**src/rtl/ram_if_pkg.sv**
```systemverilog
// Shared encodings for the RAM master: access sizes, FSM states and the
// alignment rule that decides whether an access is legal.
package ram_if_pkg;

  localparam logic [1:0] SZ_BYTE = 2'b00;
  localparam logic [1:0] SZ_HALF = 2'b01;
  localparam logic [1:0] SZ_WORD = 2'b10;
  localparam logic [1:0] SZ_ILL  = 2'b11;

  localparam logic [1:0] ST_IDLE   = 2'b00;
  localparam logic [1:0] ST_ACCESS = 2'b01;
  localparam logic [1:0] ST_RESP   = 2'b10;

  // Misaligned halves/words and the reserved size code are all errors.
  function automatic logic access_err(input logic [1:0] size, input logic [1:0] offset);
    case (size)
      SZ_BYTE: access_err = 1'b0;
      SZ_HALF: access_err = offset[0];
      SZ_WORD: access_err = (offset != 2'b00);
      default: access_err = 1'b1;
    endcase
  endfunction

endpackage

```
**src/rtl/ram_master_if.sv**
```systemverilog
// Requester-side handshake bundle of the RAM master: request fields and the
// one-cycle response.
interface ram_master_if #(
  parameter int ADDR_WIDTH = 15
) ();
  logic                  req_valid;
  logic                  req_ready;
  logic                  req_we;
  logic [1:0]            req_size;
  logic                  req_signed;
  logic [ADDR_WIDTH-1:0] req_addr;
  logic [31:0]           req_wdata;
  logic                  rsp_valid;
  logic [31:0]           rsp_rdata;
  logic                  rsp_err;

  modport master (
    output req_valid, req_we, req_size, req_signed, req_addr, req_wdata,
    input  req_ready, rsp_valid, rsp_rdata, rsp_err
  );

  modport slave (
    input  req_valid, req_we, req_size, req_signed, req_addr, req_wdata,
    output req_ready, rsp_valid, rsp_rdata, rsp_err
  );
endinterface

```
**src/rtl/ram_lane_align.sv**
```systemverilog
// Combinational lane logic: byte-lane selects, store-data replication and
// little-endian load extraction with zero/sign extension.
module ram_lane_align
  import ram_if_pkg::*;
(
  input  logic [1:0]  size,
  input  logic [1:0]  offset,
  input  logic        is_signed,
  input  logic [31:0] wdata,
  input  logic [31:0] rdata,
  output logic [3:0]  lane_sel,
  output logic        err,
  output logic [31:0] store_data,
  output logic [31:0] load_data
);

  logic [3:0]  lanes_s;
  logic [7:0]  byte_s;
  logic [15:0] half_s;

  // Lane selection; an erroneous access selects nothing.
  always_comb begin
    err     = access_err(size, offset);
    lanes_s = 4'b0000;
    case (size)
      SZ_BYTE: lanes_s = 4'b0001 << offset;
      SZ_HALF: lanes_s = offset[1] ? 4'b1100 : 4'b0011;
      SZ_WORD: lanes_s = 4'b1111;
      default: lanes_s = 4'b0000;
    endcase
    if (err) begin
      lane_sel = 4'b0000;
    end else begin
      lane_sel = lanes_s;
    end
  end

  // Store replication so every lane carries the right bytes.
  always_comb begin
    case (size)
      SZ_BYTE: store_data = {4{wdata[7:0]}};
      SZ_HALF: store_data = {2{wdata[15:0]}};
      default: store_data = wdata;
    endcase
  end

  // Load extraction and right-justification.
  always_comb begin
    case (offset)
      2'd0:    byte_s = rdata[7:0];
      2'd1:    byte_s = rdata[15:8];
      2'd2:    byte_s = rdata[23:16];
      default: byte_s = rdata[31:24];
    endcase
    half_s = offset[1] ? rdata[31:16] : rdata[15:0];
    case (size)
      SZ_BYTE: load_data = {{24{is_signed & byte_s[7]}}, byte_s};
      SZ_HALF: load_data = {{16{is_signed & half_s[15]}}, half_s};
      default: load_data = rdata;
    endcase
  end

endmodule

```
**src/rtl/ram_master.sv**
```systemverilog
// Single-outstanding RAM access master: IDLE -> ACCESS -> RESP, driving a
// byte-laned synchronous RAM with one-cycle read latency.
module ram_master
  import ram_if_pkg::*;
#(
  parameter int ADDR_WIDTH = 15
) (
  input  logic                  clk,
  input  logic                  reset,
  ram_master_if.slave           req_bus,
  output logic [ADDR_WIDTH-3:0] mem_addr,
  output logic [3:0]            mem_cs_n,
  output logic [3:0]            mem_we_n,
  output logic [31:0]           mem_data_o,
  input  logic [31:0]           mem_data_i
);

  logic [1:0]            state_r;
  logic [ADDR_WIDTH-1:0] addr_r;
  logic [1:0]            size_r;
  logic                  we_r;
  logic                  signed_r;
  logic [31:0]           wdata_r;

  logic                  accept_s;
  logic                  access_s;
  logic                  resp_s;
  logic [3:0]            lane_sel_s;
  logic                  err_s;
  logic [31:0]           store_data_s;
  logic [31:0]           load_data_s;

  assign req_bus.req_ready = (state_r == ST_IDLE) & ~reset;
  assign accept_s          = req_bus.req_valid & req_bus.req_ready;

  // FSM sequencing and capture of the request at acceptance.
  always_ff @(posedge clk) begin
    if (reset) begin
      state_r  <= ST_IDLE;
      addr_r   <= '0;
      size_r   <= 2'b00;
      we_r     <= 1'b0;
      signed_r <= 1'b0;
      wdata_r  <= 32'h0000_0000;
    end else begin
      case (state_r)
        ST_IDLE: begin
          if (accept_s) begin
            state_r  <= ST_ACCESS;
            addr_r   <= req_bus.req_addr;
            size_r   <= req_bus.req_size;
            we_r     <= req_bus.req_we;
            signed_r <= req_bus.req_signed;
            wdata_r  <= req_bus.req_wdata;
          end else begin
            state_r  <= ST_IDLE;
          end
        end
        ST_ACCESS: state_r <= ST_RESP;
        ST_RESP:   state_r <= ST_IDLE;
        default:   state_r <= ST_IDLE;
      endcase
    end
  end

  ram_lane_align u_align (
    .size       (size_r),
    .offset     (addr_r[1:0]),
    .is_signed  (signed_r),
    .wdata      (wdata_r),
    .rdata      (mem_data_i),
    .lane_sel   (lane_sel_s),
    .err        (err_s),
    .store_data (store_data_s),
    .load_data  (load_data_s)
  );

  // Reset gates the strobes combinationally so an aborted store never writes.
  assign access_s   = (state_r == ST_ACCESS) & ~reset;
  assign resp_s     = (state_r == ST_RESP) & ~reset;

  assign mem_addr   = addr_r[ADDR_WIDTH-1:2];
  assign mem_data_o = store_data_s;
  assign mem_cs_n   = access_s ? ~lane_sel_s : 4'b1111;
  assign mem_we_n   = we_r ? mem_cs_n : 4'b1111;

  assign req_bus.rsp_valid = resp_s;
  assign req_bus.rsp_err   = resp_s & err_s;
  assign req_bus.rsp_rdata = (resp_s & ~we_r & ~err_s) ? load_data_s : 32'h0000_0000;

endmodule
```
**src/flat_wrapper.sv**
```systemverilog
// flat-port wrapper written by rule: the top's interface ports become plain ports
module ram_master_flat import ram_if_pkg::*;
#(
  parameter int ADDR_WIDTH = 15
)
  (clk, reset, mem_addr, mem_cs_n, mem_we_n, mem_data_o, mem_data_i, req_bus_req_valid, req_bus_req_we, req_bus_req_size, req_bus_req_signed, req_bus_req_addr, req_bus_req_wdata, req_bus_req_ready, req_bus_rsp_valid, req_bus_rsp_rdata, req_bus_rsp_err);
  ram_master_if #(.ADDR_WIDTH(ADDR_WIDTH)) req_bus_i ();
  input  logic clk;
  input  logic reset;
  output logic [ADDR_WIDTH-3:0] mem_addr;
  output logic [3:0] mem_cs_n;
  output logic [3:0] mem_we_n;
  output logic [31:0] mem_data_o;
  input  logic [31:0] mem_data_i;
  input wire logic [$bits(req_bus_i.req_valid)-1:0] req_bus_req_valid;
  input wire logic [$bits(req_bus_i.req_we)-1:0] req_bus_req_we;
  input wire logic [$bits(req_bus_i.req_size)-1:0] req_bus_req_size;
  input wire logic [$bits(req_bus_i.req_signed)-1:0] req_bus_req_signed;
  input wire logic [$bits(req_bus_i.req_addr)-1:0] req_bus_req_addr;
  input wire logic [$bits(req_bus_i.req_wdata)-1:0] req_bus_req_wdata;
  output wire logic [$bits(req_bus_i.req_ready)-1:0] req_bus_req_ready;
  output wire logic [$bits(req_bus_i.rsp_valid)-1:0] req_bus_rsp_valid;
  output wire logic [$bits(req_bus_i.rsp_rdata)-1:0] req_bus_rsp_rdata;
  output wire logic [$bits(req_bus_i.rsp_err)-1:0] req_bus_rsp_err;
  assign req_bus_i.req_valid = req_bus_req_valid;
  assign req_bus_i.req_we = req_bus_req_we;
  assign req_bus_i.req_size = req_bus_req_size;
  assign req_bus_i.req_signed = req_bus_req_signed;
  assign req_bus_i.req_addr = req_bus_req_addr;
  assign req_bus_i.req_wdata = req_bus_req_wdata;
  assign req_bus_req_ready = req_bus_i.req_ready;
  assign req_bus_rsp_valid = req_bus_i.rsp_valid;
  assign req_bus_rsp_rdata = req_bus_i.rsp_rdata;
  assign req_bus_rsp_err = req_bus_i.rsp_err;
  ram_master #(.ADDR_WIDTH(ADDR_WIDTH)) u_core (.clk(clk), .reset(reset), .req_bus(req_bus_i), .mem_addr(mem_addr), .mem_cs_n(mem_cs_n), .mem_we_n(mem_we_n), .mem_data_o(mem_data_o), .mem_data_i(mem_data_i));
endmodule
```
**config.mk**
```make
export PLATFORM = ihp-sg13g2
export DESIGN_NAME = ram_master_flat
export DESIGN_NICKNAME = d
export VERILOG_FILES = /design/src/rtl/ram_if_pkg.sv /design/src/rtl/ram_master_if.sv /design/src/rtl/ram_lane_align.sv /design/src/rtl/ram_master.sv /design/src/flat_wrapper.sv
export SDC_FILE = /design/constraint.sdc
export NUM_CORES = 1
export LEC_CHECK = 0
export ABC_CLOCK_PERIOD_IN_PS = 1300
export BUFFER_PORTS_ARGS = -buffer_cell sg13g2_buf_2
export CORE_MARGIN = 20
export CORE_UTILIZATION = 50
export CTS_CLUSTER_DIAMETER = 200
export CTS_CLUSTER_SIZE = 7
export DETAILED_ROUTE_END_ITERATION = 10
export GPL_ROUTABILITY_DRIVEN = 0
export GPL_TIMING_DRIVEN = 0
export PLACE_DENSITY = 0.82
export RECOVER_POWER = 25
export SLEW_MARGIN = 20
export SYNTH_ARGS = -nofsm -noshare
export SYNTH_HDL_FRONTEND = slang
export SYNTH_SLANG_ARGS = --single-unit
```
**constraint.sdc**
```tcl
create_clock -name clk -period 1.3 [get_ports clk]
set_input_delay 0.325 -clock clk [delete_from_list [all_inputs] [get_ports clk]]
set_output_delay 0.325 -clock clk [all_outputs]
set_load 0.005 [all_outputs]
```
**ihp-sg13g2_excerpts/config.mk**
```make
# Some lines of ihp-sg13g2/config.mk
# The design's config.mk overrides what is set with ?=.
export DONT_USE_CELLS += \
sg13g2_lgcp_1 \
sg13g2_sighold \
sg13g2_slgcp_1 \
sg13g2_dfrbp_2
export IO_PLACER_V ?= Metal2
export IO_PLACER_H ?= Metal3
export MIN_ROUTING_LAYER    ?= Metal2
export MAX_ROUTING_LAYER    ?= Metal5
```
**ihp-sg13g2_excerpts/tech.lef**
```lef
# Some lines of ihp-sg13g2/lef/sg13g2_tech.lef
LAYER Metal2
  TYPE ROUTING ;
  DIRECTION VERTICAL ;
  PITCH 0.48 ;
  WIDTH 0.20 ;
END Metal2
LAYER Metal3
  TYPE ROUTING ;
  DIRECTION HORIZONTAL ;
  PITCH 0.42 ;
  WIDTH 0.20 ;
END Metal3
LAYER Metal4
  TYPE ROUTING ;
  DIRECTION VERTICAL ;
  PITCH 0.48 ;
  WIDTH 0.20 ;
END Metal4
LAYER Metal5
  TYPE ROUTING ;
  DIRECTION HORIZONTAL ;
  PITCH 0.42 ;
  WIDTH 0.20 ;
END Metal5
# Some lines of ihp-sg13g2/lef/sg13g2_stdcell.lef
SITE CoreSite
  CLASS CORE ;
  SIZE 0.48 BY 3.78 ;
END CoreSite
```
**ihp-sg13g2_excerpts/setRC.tcl**
```tcl
# Some lines of ihp-sg13g2/setRC.tcl
# Resistance in kohm and capacitance in pF, per um of wire. Final timing uses extracted values instead.
set_layer_rc -layer Metal2 -resistance 2.53519E-03 -capacitance 1.69121E-04
set_layer_rc -layer Metal3 -resistance 1.54329E-03 -capacitance 1.82832E-04
set_layer_rc -layer Metal4 -resistance 6.31424E-04 -capacitance 1.66454E-04
set_layer_rc -layer Metal5 -resistance 6.84051E-04 -capacitance 8.57431E-05
set_wire_rc -signal -resistance 2.07259E-03 -capacitance 1.73072E-04
set_wire_rc -clock -resistance 2.48603E-03 -capacitance 1.44812E-04
```
**ihp-sg13g2_excerpts/cells.lib**
```liberty
/* Excerpt of the cell library that the flow read, with its values unchanged. It holds, for a
   selection of cell families, the type with the most instances after synthesis of run 1. It also
   covers part of the worst setup path after synthesis of run 1. Delay tables are given for some
   arcs of that path, cut to the rows and columns near its slews and loads. Where several tables fit
   an arc's edges, the slowest sets its delay; tables that set no delay on this path are left out.
   Further tables are examples, with their first few index points only. Other cells, attributes and
   tables are omitted. */
/* ihp-sg13g2/lib/sg13g2_stdcell_typ_1p20V_25C.lib */
library (sg13g2_stdcell_typ_1p20V_25C) {
  delay_model : table_lookup;
  capacitive_load_unit (1,pf);
  leakage_power_unit : "1pW";
  time_unit : "1ns";
  voltage_unit : "1V";
  input_threshold_pct_fall : 50;
  input_threshold_pct_rise : 50;
  nom_temperature : 25;
  nom_voltage : 1.2;
  output_threshold_pct_fall : 50;
  output_threshold_pct_rise : 50;
  slew_lower_threshold_pct_fall : 20;
  slew_lower_threshold_pct_rise : 20;
  slew_upper_threshold_pct_fall : 80;
  slew_upper_threshold_pct_rise : 80;
  operating_conditions (sg13g2_stdcell_typ_1p20V_25C) {
    process : 1;
    temperature : 25;
    voltage : 1.2;
  }
  lu_table_template (TIMING_DELAY_7x7ds1) {
    variable_1 : input_net_transition;
    variable_2 : total_output_net_capacitance;
  }
  power_lut_template (passive_POWER_7x1ds1) {
    variable_1 : input_transition_time;
  }
  cell (sg13g2_a21oi_1) {
    area : 9.072;
    cell_leakage_power : 114.477;
    pin (Y) {
      direction : "output";
      function : "!((A1*A2)+B1)";
      max_capacitance : 0.3;
      timing () {
        related_pin : "B1";
        timing_sense : negative_unate;
        timing_type : combinational;
        when : "(A1 * !A2)";
        cell_rise (TIMING_DELAY_7x7ds1) {
          index_1 ("0.0186, 0.0966, 0.174");
          index_2 ("0.001, 0.0234");
          values ( \
            "0.0442518, 0.177882", \
            "0.0714742, 0.213119", \
            "0.0880628, 0.246723" \
          );
        }
      }
    }
    pin (A1) {
      direction : "input";
      capacitance : 0.00301392;
      rise_capacitance : 0.00298592;
      fall_capacitance : 0.00304192;
    }
    pin (A2) {
      direction : "input";
      capacitance : 0.00304949;
      rise_capacitance : 0.00309582;
      fall_capacitance : 0.00300316;
    }
    pin (B1) {
      direction : "input";
      capacitance : 0.00287829;
      rise_capacitance : 0.0029488;
      fall_capacitance : 0.00280779;
    }
  }
  cell (sg13g2_buf_4) {
    area : 14.5152;
    pin (X) {
      direction : "output";
      function : "A";
      max_capacitance : 1.2;
      timing () {
        related_pin : "A";
        timing_sense : positive_unate;
        timing_type : combinational;
        cell_fall (TIMING_DELAY_7x7ds1) {
          index_1 ("0.0186, 0.0966");
          index_2 ("0.001, 0.0936");
          values ( \
            "0.0624446, 0.126646", \
            "0.0998451, 0.165055" \
          );
        }
      }
    }
    pin (A) {
      direction : "input";
      capacitance : 0.00370215;
      rise_capacitance : 0.0038592;
      fall_capacitance : 0.00354511;
    }
  }
  cell (sg13g2_buf_8) {
    area : 23.5872;
    pin (X) {
      direction : "output";
      function : "A";
      max_capacitance : 2.4;
      timing () {
        related_pin : "A";
        timing_sense : positive_unate;
        timing_type : combinational;
        cell_fall (TIMING_DELAY_7x7ds1) {
          index_1 ("0.0186, 0.0966");
          index_2 ("0.001, 0.1872");
          values ( \
            "0.0630408, 0.128584", \
            "0.100198, 0.166951" \
          );
        }
      }
    }
    pin (A) {
      direction : "input";
      capacitance : 0.00856578;
      rise_capacitance : 0.00870885;
      fall_capacitance : 0.00842272;
    }
  }
  cell (sg13g2_dfrbpq_1) {
    area : 48.9888;
    cell_leakage_power : 510.516;
    pin (Q) {
      direction : "output";
      function : "IQ";
      max_capacitance : 0.3;
    }
    pin (CLK) {
      direction : "input";
      capacitance : 0.00276968;
      rise_capacitance : 0.00296935;
      fall_capacitance : 0.00253673;
      internal_power () {
        rise_power (passive_POWER_7x1ds1) {
          index_1 ("0.0186, 0.0966, 0.174");
          values ( \
            "0.0110468, 0.0106605, 0.0106869" \
          );
        }
      }
    }
    pin (D) {
      direction : "input";
      capacitance : 0.00141962;
      rise_capacitance : 0.00140953;
      fall_capacitance : 0.00142972;
    }
    pin (RESET_B) {
      direction : "input";
      capacitance : 0.00508666;
      rise_capacitance : 0.00509659;
      fall_capacitance : 0.00507838;
    }
    ff (IQ,IQN) {
      clear : "RESET_B'";
      clocked_on : "CLK";
      next_state : "D";
    }
  }
  cell (sg13g2_nand2_1) {
    area : 7.2576;
    cell_leakage_power : 81.2456;
    pin (Y) {
      direction : "output";
      function : "!(A*B)";
      max_capacitance : 0.3;
    }
    pin (A) {
      direction : "input";
      capacitance : 0.00288593;
      rise_capacitance : 0.00292764;
      fall_capacitance : 0.00284422;
    }
    pin (B) {
      direction : "input";
      capacitance : 0.00297812;
      rise_capacitance : 0.00309603;
      fall_capacitance : 0.0028602;
    }
  }
  cell (sg13g2_nand3b_1) {
    area : 12.7008;
    pin (Y) {
      direction : "output";
      function : "!(!A_N*B*C)";
      max_capacitance : 0.3;
      timing () {
        related_pin : "A_N";
        timing_sense : positive_unate;
        timing_type : combinational;
        cell_fall (TIMING_DELAY_7x7ds1) {
          index_1 ("0.0186, 0.0966");
          index_2 ("0.001, 0.0234");
          values ( \
            "0.0761481, 0.214057", \
            "0.107709, 0.245637" \
          );
        }
      }
    }
    pin (A_N) {
      direction : "input";
      capacitance : 0.00222256;
      rise_capacitance : 0.00225252;
      fall_capacitance : 0.00219259;
    }
    pin (B) {
      direction : "input";
      capacitance : 0.00297309;
      rise_capacitance : 0.00307879;
      fall_capacitance : 0.00286738;
    }
    pin (C) {
      direction : "input";
      capacitance : 0.00298984;
      rise_capacitance : 0.00311115;
      fall_capacitance : 0.00286853;
    }
  }
  cell (sg13g2_or3_1) {
    area : 12.7008;
    pin (X) {
      direction : "output";
      function : "(A+B+C)";
      max_capacitance : 0.3;
      timing () {
        related_pin : "B";
        timing_sense : positive_unate;
        timing_type : combinational;
        cell_fall (TIMING_DELAY_7x7ds1) {
          index_1 ("0.0186, 0.0966");
          index_2 ("0.001, 0.0234");
          values ( \
            "0.128107, 0.203094", \
            "0.156272, 0.231527" \
          );
        }
      }
    }
    pin (A) {
      direction : "input";
      capacitance : 0.00259423;
      rise_capacitance : 0.00260481;
      fall_capacitance : 0.00258366;
    }
    pin (B) {
      direction : "input";
      capacitance : 0.00252763;
      rise_capacitance : 0.00256438;
      fall_capacitance : 0.00249088;
    }
    pin (C) {
      direction : "input";
      capacitance : 0.00240308;
      rise_capacitance : 0.00249939;
      fall_capacitance : 0.00230678;
    }
  }
}
```
; ---- Cells and area after synthesis of run 1, for the excerpt's cell types
[synth_cell_usage]
columns = cell_type, count, area_um2
row1 = nand2_1, 144, 1045.1
row2 = a21oi_1, 82, 743.9
row3 = dfrbpq_1, 53, 2596.4
row4 = buf_8, 11, 259.5
row5 = buf_4, 4, 58.1
row6 = nand3b_1, 4, 50.8
row7 = or3_1, 1, 12.7
row8 = types not in the excerpt (20), 168, 1741.6
row9 = total, 467, 6508.0

; ---- Cell delays on the worst setup path before layout of run 1
; Ideal clock, no wire load.
[synth_path_start]
kind = input to output
port_arrival_ns = 0.3250
[synth_path_arcs]
columns = cell_type, arc, edges, input_slew_ns, load_pF, arc_delay_ns
row1 = buf_8, A -> X, fall -> fall, 0.0000, 0.0278, 0.0636
row2 = nand3b_1, A_N -> Y, fall -> fall, 0.0254, 0.0082, 0.1229
row3 = or3_1, B -> X, fall -> fall, 0.0960, 0.0036, 0.1646
row4 = buf_4, A -> X, fall -> fall, 0.0362, 0.0309, 0.0917
row5 = buf_8, A -> X, fall -> fall, 0.0386, 0.0281, 0.0822
row6 = a21oi_1, B1 -> Y, fall -> rise, 0.0267, 0.0050, 0.0711
[synth_capture]
t_arrival_ns = 0.9210
required_ns = 0.9750
setup_slack_ns = 0.0540

==> results of run 1 <==
state kept, by name (all words and copies together) (netlist names):
signal           count
u_core.state_r       2
u_core.signed_r      1
u_core.we_r          1
u_core.wdata_r      32
u_core.size_r        2
u_core.addr_r       15
cells by family (layout without fill, tap and decap cells):
logic type,Yosys count,in the layout,share of synthesized area [%]
and+or+nand+nor,178,178,21.19
xor gates and xnor gates,1,1,0.2230
DFF,53,53,39.90
muxes,22,22,6.134
AOI/OAI and AO/OA,136,136,20.04
buffers and inverters,76,335,12.41
other,1,53,0.1115
stage by stage:
step | util (%) | hold slack, ns | instance area, µm²
2_1_floorplan | - | 0.2707 | 6886
3_3_place_gp | 67.73 | 0.2821 | 8446
3_5_place_dp | 69.71 | 0.2867 | 8693
4_1_cts | 79.50 | 0.1834 | 9914
5_1_grt | 81.67 | 0.1679 | 10180
6_report | 81.67 | 0.1984 | 10180
power by group through the flow:
stage                     sequential [mW]  clock (mW)  combinational [mW]
final                                2.32       0.639               0.731
after global placement               2.35           0               0.491
after CTS                            2.32       0.639               0.657
after detailed placement             2.35           0               0.533
after global routing                 2.33       0.702               0.777
after floorplan                      2.34           0               0.291
path summary, 6_finish.rpt:
check             cells past startpoint                    end
hold reg to reg                       2       u_core.addr_r[9]
setup / recovery                     10  req_bus_rsp_rdata[15]
hold / removal                        2       u_core.addr_r[9]
setup reg to reg                      8     u_core.wdata_r[13]
critical path: stages, from the launching register on:
cell,delay [ns]
sg13g2_dfrbpq_2,0.21
sg13g2_buf_8,0.08
sg13g2_buf_8,0.08
sg13g2_nor2_2,0.07
sg13g2_a21oi_2,0.04
sg13g2_or3_1,0.16
sg13g2_buf_8,0.11
sg13g2_buf_8,0.09
sg13g2_buf_16,0.08
sg13g2_a21oi_1,0.09
sg13g2_buf_2,0.12
placed cells by master, fill, tap and decap left out, types with 14 or more instances in the layout:
| master | synthesis | routed |
|---|---|---|
| sg13g2_a21oi_2 | 10 | 37 |
| sg13g2_buf_1 | 32 | 89 |
| sg13g2_buf_16 | 1 | 18 |
| sg13g2_inv_1 | 14 | 15 |
| sg13g2_buf_2 | 13 | 171 |
| sg13g2_mux2_1 | 22 | 22 |
| sg13g2_buf_4 | 4 | 14 |
| sg13g2_nand2_1 | 144 | 137 |
| sg13g2_dfrbpq_1 | 53 | 49 |
| sg13g2_o21ai_1 | 36 | 36 |
| sg13g2_tiehi | 1 | 53 |
| sg13g2_buf_8 | 11 | 25 |
| sg13g2_a21oi_1 | 82 | 55 |
cell type report:
cell class	count	area (µm²)	area share [%]
tie cells	53	384.7	3.777
inverters	15	87.09	0.8552
flip-flops and latches	53	2604	25.57
clock inverters	3	16.33	0.1603
clock buffers	9	130.6	1.283
multi-input cells	337	3286	32.26
repair buffers	248	2751	27.01
plain buffers	60	925.3	9.086
what timing repair did:
action,4_1_cts,5_1_grt
setup buffers,32,12
gates resized for setup,113,36
pin swaps,13,15
endpoints found under the setup margin,65,64
hold buffers,0,0
metal layers:
| metal | GRT usage (%) | part of all wire [%] | up-vias |
|---|---|---|---|
| Metal1 | - | - | 2137 |
| Metal2 | 32.06 | 48 | 2191 |
| Metal3 | 17.82 | 41 | 392 |
| Metal4 | 0.7938 | 11 | 8 |
| Metal5 | 0 | 0.31 | - |
==> impl_metrics.sql, run 1 <==
INSERT INTO impl_metrics (metric_group, metric, value, unit) VALUES
('status', 'outcome', 'complete, but fails checks', ''),
('status', 'violations', 'negative setup slack', ''),
('synth', 'synth_warnings', '1', ''),
('pwr', 'power.sequential.fraction', '62.9', '%'),
('synth', 'synth_top_area_share', '39.90', '%'),
('synth', 'synth_sequential_area_ratio', '39.90', '%'),
('sta', 'finalWorstPathRequiredPeriod', '1.696', 'ns'),
('worst_setup_path', 'critPathArrivalTime', '1.37', 'ns'),
('detailed_routing', 'vias', '4728', ''),
('pwr', 'power_switching_share', '20.76', '%'),
('synth', 'synth_ff_type', 'sg13g2_dfrbpq_1', ''),
('clock_tree', 'tritoncts', 'built', ''),
('synth', 'synthesis.instances', '467', ''),
('detailed_routing', 'dr_wl_metal3', '9.853', 'mm'),
('pwr', 'total_leakage_power', '239.1', 'nW'),
('worst_setup_path', 'cp.required', '0.98', 'ns'),
('synth', 'ys_top_cells_by_count', 'sg13g2_nand2_1 (144), sg13g2_a21oi_1 (82), sg13g2_dfrbpq_1 (53)', ''),
('pwr', 'cell_internal_pwr', '2.927', 'mW'),
('placed_design', 'buffer_ports.inserted', '172', ''),
('floorplan', 'num_io_pins', '174', ''),
('synth', 'synth.ff_latch_count', '53', ''),
('worst_setup_path', 'critical_path_peak_fanout', '8', ''),
('worst_setup_path', 'worst_setup_path_startpoint', 'u_core.addr_r[0]', ''),
('floorplan', 'floorplan.die.height', '154.1', 'µm'),
('worst_setup_path', 'worst-r2r-setup-slack', '-0.22', 'ns'),
('clock_tree', 'cts_root_buffer', 'sg13g2_buf_4', ''),
('pwr', 'power-per-cell-area', '362.7', 'nW/µm²'),
('placed_design', 'worst_setup_slack_before_clock_tree_synthesis', '-0.5428', 'ns'),
('detailed_routing', 'dr.first_iter.drc_count', '443', ''),
('sta', 'pins_over_their_fanout_limit', '0', ''),
('sta', 'drv_slew', '0', ''),
('finish', 'fraction_of_final_layout_cells_with_drive_strength_greater_than_1', '36.89', '%'),
('sta', 'period_utilization', '130.4', '%'),
('clock_tree', 'cts.path.max_buffers', '2', ''),
('synth', 'synth.avg_cell_area', '13.94', 'µm²'),
('sta', 'setup-violations-final', '103', ''),
('worst_setup_path', 'timing.critical_path.to_type', 'output port', ''),
('detailed_routing', 'router_iterations_before_antenna_repair', '4', ''),
('clock_tree', 'clkLatencyLatePin', '0.24', 'ns'),
('global_route', 'first_global_vias', '4321', ''),
('finish', 'layoutNonFillerInstCount', '778', ''),
('clock_tree', 'cts_htree_levels', '3', ''),
('detailed_routing', 'detail-route-antenna-nets', '0', ''),
('detailed_routing', 'detail_route.vias_per_cell', '6.077', ''),
('sta', 'max_slew_margin', '91.06', '%'),
('pwr', 'total_power', '3.694', 'mW'),
('clock_tree', 'clock-sinks', '53', ''),
('job', 'max-cap-violations', '0', ''),
('global_route', 'grt_pass1_wl', '32.14', 'mm'),
('floorplan', 'initial_core_util', '52.19', '%'),
('synth', 'post_synth_main_area_contributors', 'sg13g2_dfrbpq_1 (40%), sg13g2_nand2_1 (16%), sg13g2_a21oi_1 (11%)', ''),
('sta', 'timing_hold_violations_final', '0', ''),
('global_route', 'globalRouteOverflowTotal', '0', ''),
('floorplan', 'core_region_area', '12470', 'µm²'),
('hold_path', 'hp-start', 'reset', ''),
('global_route', 'grt_antenna_before_repair', '0', ''),
('global_route', 'largest_net_degree_at_the_start_of_global_routing', '9', ''),
('hold_path', 'hold_path.class', 'in2reg', ''),
('floorplan', 'num_rows', '29', ''),
('placed_design', 'dpl.cell_count', '725', ''),
('sta', 'grt_setup_unrepaired', 'true', ''),
('detailed_routing', 'drt-metal2-wl', '11.66', 'mm'),
('sta', 'worst_slew_pin_slew', '0.2241', 'ns'),
('floorplan', 'floorplan.die.width', '154.1', 'µm'),
('sta', 'clock.fmax', '589.7', 'MHz'),
('detailed_routing', 'drcViolationCount', '0', ''),
('sta', 'final_critical_path_setup_slack', '-0.3957', 'ns'),
('pwr', 'pwr-share-comb', '19.8', '%'),
('synth', 'netlist_area', '6508', 'µm²'),
('clock_tree', 'worst_setup_hold_path_clk_slew', '0.05', 'ns'),
('detailed_routing', 'dr_wl_cell', '31.22', 'µm');
(Power assumes the default switching activity.)
==> run 2, diff against run 1 <==
--- a/config.mk
+++ b/config.mk
@@ -7,6 +7,7 @@
 export LEC_CHECK = 0
 export ABC_CLOCK_PERIOD_IN_PS = 1300
 export BUFFER_PORTS_ARGS = -buffer_cell sg13g2_buf_2
+export CAP_MARGIN = 0
 export CORE_MARGIN = 20
 export CORE_UTILIZATION = 50
 export CTS_CLUSTER_DIAMETER = 200
@@ -14,7 +15,7 @@
 export DETAILED_ROUTE_END_ITERATION = 10
 export GPL_ROUTABILITY_DRIVEN = 0
 export GPL_TIMING_DRIVEN = 0
-export PLACE_DENSITY = 0.82
+export PLACE_DENSITY = 0.93
 export RECOVER_POWER = 25
 export SLEW_MARGIN = 20
 export SYNTH_ARGS = -nofsm -noshare
==> run 2 against run 1 <==
The run still ends with negative setup slack unresolved; combinational power down 4.0%; count of clock-buffer cells in the layout unchanged; flip-flop and latch count unchanged; first-iteration DRC count down 19%; hold slack worse by 0.0053 ns; sequential power about the same; register-to-register slack better by 0.04 ns; die area unchanged; design area down 1.1%; clock power down 2%; largest power group unchanged.
==> impl_metrics.sql, run 2 (synthesized netlist as in run 1, its figures left out) <==
INSERT INTO impl_metrics (metric_group, metric, value, unit) VALUES
('status', 'outcome', 'complete, but fails checks', ''),
('status', 'violations', 'negative setup slack', ''),
('pwr', 'power_switching_share', '20.25', '%'),
('pwr', 'total_switching_power', '0.7401', 'mW'),
('finish', 'flow.area_growth_from_synthesis', '54.75', '%'),
('pwr', 'power-per-cell-area', '362.9', 'nW/µm²'),
('floorplan', 'num_rows', '29', ''),
('global_route', 'grt_antenna_before_repair', '0', ''),
('finish', 'number_of_flip_flops_in_the_largest_register', '32', ''),
('clock_tree', 'cts_root_buffer', 'sg13g2_buf_4', ''),
('finish', 'postLayoutCellArea', '10070', 'µm²'),
('floorplan', 'floorplan.die_area', '23740', 'µm²'),
('global_route', 'grtUsageTotal', '12.58', '%'),
('finish', 'layout.nets', '861', ''),
('floorplan', 'initial_core_util', '52.19', '%'),
('hold_path', 'hold_path.class', 'in2reg', ''),
('sta', 'clock.fmax', '587.9', 'MHz'),
('worst_setup_path', 'timing.critical_path.to_type', 'output port', ''),
('clock_tree', 'clock_buffers_created_by_tritoncts', '9', ''),
('clock_tree', 'cts_htree_levels', '3', ''),
('detailed_routing', 'vias', '4592', ''),
('sta', 'timing_hold_violations_final', '0', ''),
('global_route', 'globalRouteOverflowTotal', '0', ''),
('sta', 'clock-skew-final', '0.004051', 'ns'),
('sta', 'period_utilization', '130.9', '%'),
('detailed_routing', 'detail-route-antenna-nets', '0', ''),
('placed_design', 'detailed_place_hpwl', '16.43', 'mm'),
('pwr', 'total_leakage_power', '247.4', 'nW'),
('clock_tree', 'clock-sinks', '53', ''),
('finish', 'largest_register', 'u_core.wdata_r', ''),
('detailed_routing', 'dr.first_iter.drc_count', '359', ''),
('pwr', 'cell_internal_pwr', '2.915', 'mW'),
('worst_setup_path', 'worst-setup-path-type', 'reg2out', ''),
('worst_setup_path', 'critPathArrivalTime', '1.38', 'ns'),
('clock_tree', 'cts.path.max_buffers', '2', ''),
('sta', 'final_critical_path_setup_slack', '-0.4011', 'ns'),
('sta', 'worst_slew_pin_slew', '0.2836', 'ns'),
('floorplan', 'num_io_pins', '174', ''),
('floorplan', 'core_region_area', '12470', 'µm²'),
('detailed_routing', 'detail_route.wirelength', '23.31', 'mm'),
('finish', 'largestRegisters', 'u_core.wdata_r (32), u_core.addr_r (15)', ''),
('pwr', 'irDropWorstVdd', '0.007197', 'V'),
('clock_tree', 'worst_setup_hold_path_clk_slew', '0.05', 'ns'),
('finish', 'fraction_of_final_layout_cells_with_drive_strength_greater_than_1', '35.18', '%'),
('global_route', 'grt_pass1_wl', '33.07', 'mm'),
('pwr', 'power_frac_clock', '17.1', '%'),
('clock_tree', 'clkLatencyLatePin', '0.23', 'ns'),
('worst_setup_path', 'startpoint_type', 'flop', ''),
('pwr', 'power.sequential.fraction', '63.7', '%'),
('finish', 'antenna_cells', '0', ''),
('job', 'max-cap-violations', '0', ''),
('detailed_routing', 'router_iterations_before_antenna_repair', '5', ''),
('floorplan', 'tapCellCount', '0', ''),
('detailed_routing', 'drcViolationCount', '0', ''),
('floorplan', 'floorplan.die.width', '154.1', 'µm'),
('sta', 'grt_setup_unrepaired', 'true', ''),
('worst_setup_path', 'critical_path_peak_fanout', '8', ''),
('finish', 'mostFrequentLayoutCell', 'sg13g2_buf_2', ''),
('floorplan', 'floorplan.die.height', '154.1', 'µm'),
('finish', 'final_cell_mix', 'sg13g2_buf_2 (172), sg13g2_nand2_1 (139), sg13g2_buf_1 (88)', ''),
('sta', 'max_slew_margin', '88.69', '%'),
('sta', 'finalWorstPathRequiredPeriod', '1.701', 'ns'),
('sta', 'drv_slew', '0', ''),
('placed_design', 'buffer_ports.inserted', '172', ''),
('global_route', 'largest_net_degree_at_the_start_of_global_routing', '9', ''),
('sta', 'pins_over_their_fanout_limit', '0', ''),
('detailed_routing', 'detail_route.vias_per_cell', '5.918', ''),
('clock_tree', 'tritoncts', 'built', ''),
('global_route', 'first_global_vias', '4314', ''),
('detailed_routing', 'dr_wl_cell', '30.04', 'µm'),
('sta', 'setup-violations-final', '104', ''),
('placed_design', 'placed_area', '8693', 'µm²'),
('sta', 'setup_tns', '-21.98', 'ns'),
('pwr', 'pwr-share-comb', '19.2', '%'),
('worst_setup_path', 'cp.required', '0.98', 'ns');
-- run 2: cell count changes in the layout (fill, tap and decap cells not counted), sizes merged --
cell  before  now
buf      317  315
-- run 2: power by group through the flow --
| stage | registers [mW] | logic [mW] | clock network [mW] |
|---|---|---|---|
| final | 2.33 | 0.702 | 0.626 |
| after global routing | 2.33 | 0.747 | 0.685 |
| after CTS | 2.32 | 0.658 | 0.630 |
| after detailed placement | 2.35 | 0.532 | 0 |
| after global placement | 2.35 | 0.490 | 0 |
| after floorplan | 2.34 | 0.291 | 0 |
-- run 2: worst paths after layout --
kind	from	endpoint	slack, ns	cells past startpoint
hold reg to reg	u_core.addr_r[9]	u_core.addr_r[9]	0.30	2
hold / removal	reset	u_core.addr_r[9]	0.19	2
setup / recovery	u_core.addr_r[1]	req_bus_rsp_rdata[15]	-0.40	10
setup reg to reg	u_core.state_r[0]	u_core.wdata_r[8]	-0.18	8
-- run 2: per-layer routing --
| metal | routed length (µm) | vias up | global-route usage (%) |
|---|---|---|---|
| Metal1 | - | 2130 | - |
| Metal2 | 11640 | 2107 | 33.86 |
| Metal3 | 9303 | 345 | 17.48 |
| Metal4 | 2348 | 10 | 1.181 |
| Metal5 | 18 | - | 0 |
-- run 2: critical path: stages, from the launching register on --
cell	delay, ns
sg13g2_dfrbpq_2	0.20
sg13g2_buf_8	0.08
sg13g2_nand3b_1	0.14
sg13g2_buf_2	0.13
sg13g2_buf_8	0.08
sg13g2_buf_8	0.08
sg13g2_buf_16	0.08
sg13g2_o21ai_1	0.06
sg13g2_o21ai_1	0.09
sg13g2_a21oi_2	0.09
sg13g2_buf_2	0.10
-- run 2: what timing repair did --
action	CTS	global route
hold endpoints to repair	0	0
setup buffers	32	9
hold buffers	0	0
gates cloned	0	0
pin swaps	17	10
endpoints found under the setup margin	65	65
gates resized for setup	109	21
-- run 2: cell type report --
type                    instances  area (µm²)
repair buffers                245        2689
clock buffers                   9       130.6
plain buffers                  61       929.0
tie cells                      53       384.7
multi-input cells             337        3231
inverters                      15       87.09
flip-flops and latches         53        2604
clock inverters                 3       16.33
fillers                       480        2399
-- run 2: metrics by stage --
| step | hold WS [ns] | power, mW | setup WS [ns] | utilization, % | cells |
|---|---|---|---|---|---|
| after detailed placement | 0.2845 | 2.884 | -0.5015 | 69.71 | 725 |
| after CTS | 0.1847 | 3.609 | -0.3241 | 79.65 | 769 |
| after global routing | 0.1661 | 3.761 | -0.4590 | 80.77 | 776 |
| after floorplan | 0.2707 | 2.630 | 0.05396 | - | 519 |
| after global placement | 0.2820 | 2.838 | -0.1091 | 67.73 | 691 |
| final | 0.1931 | 3.655 | -0.4011 | 80.77 | 776 |
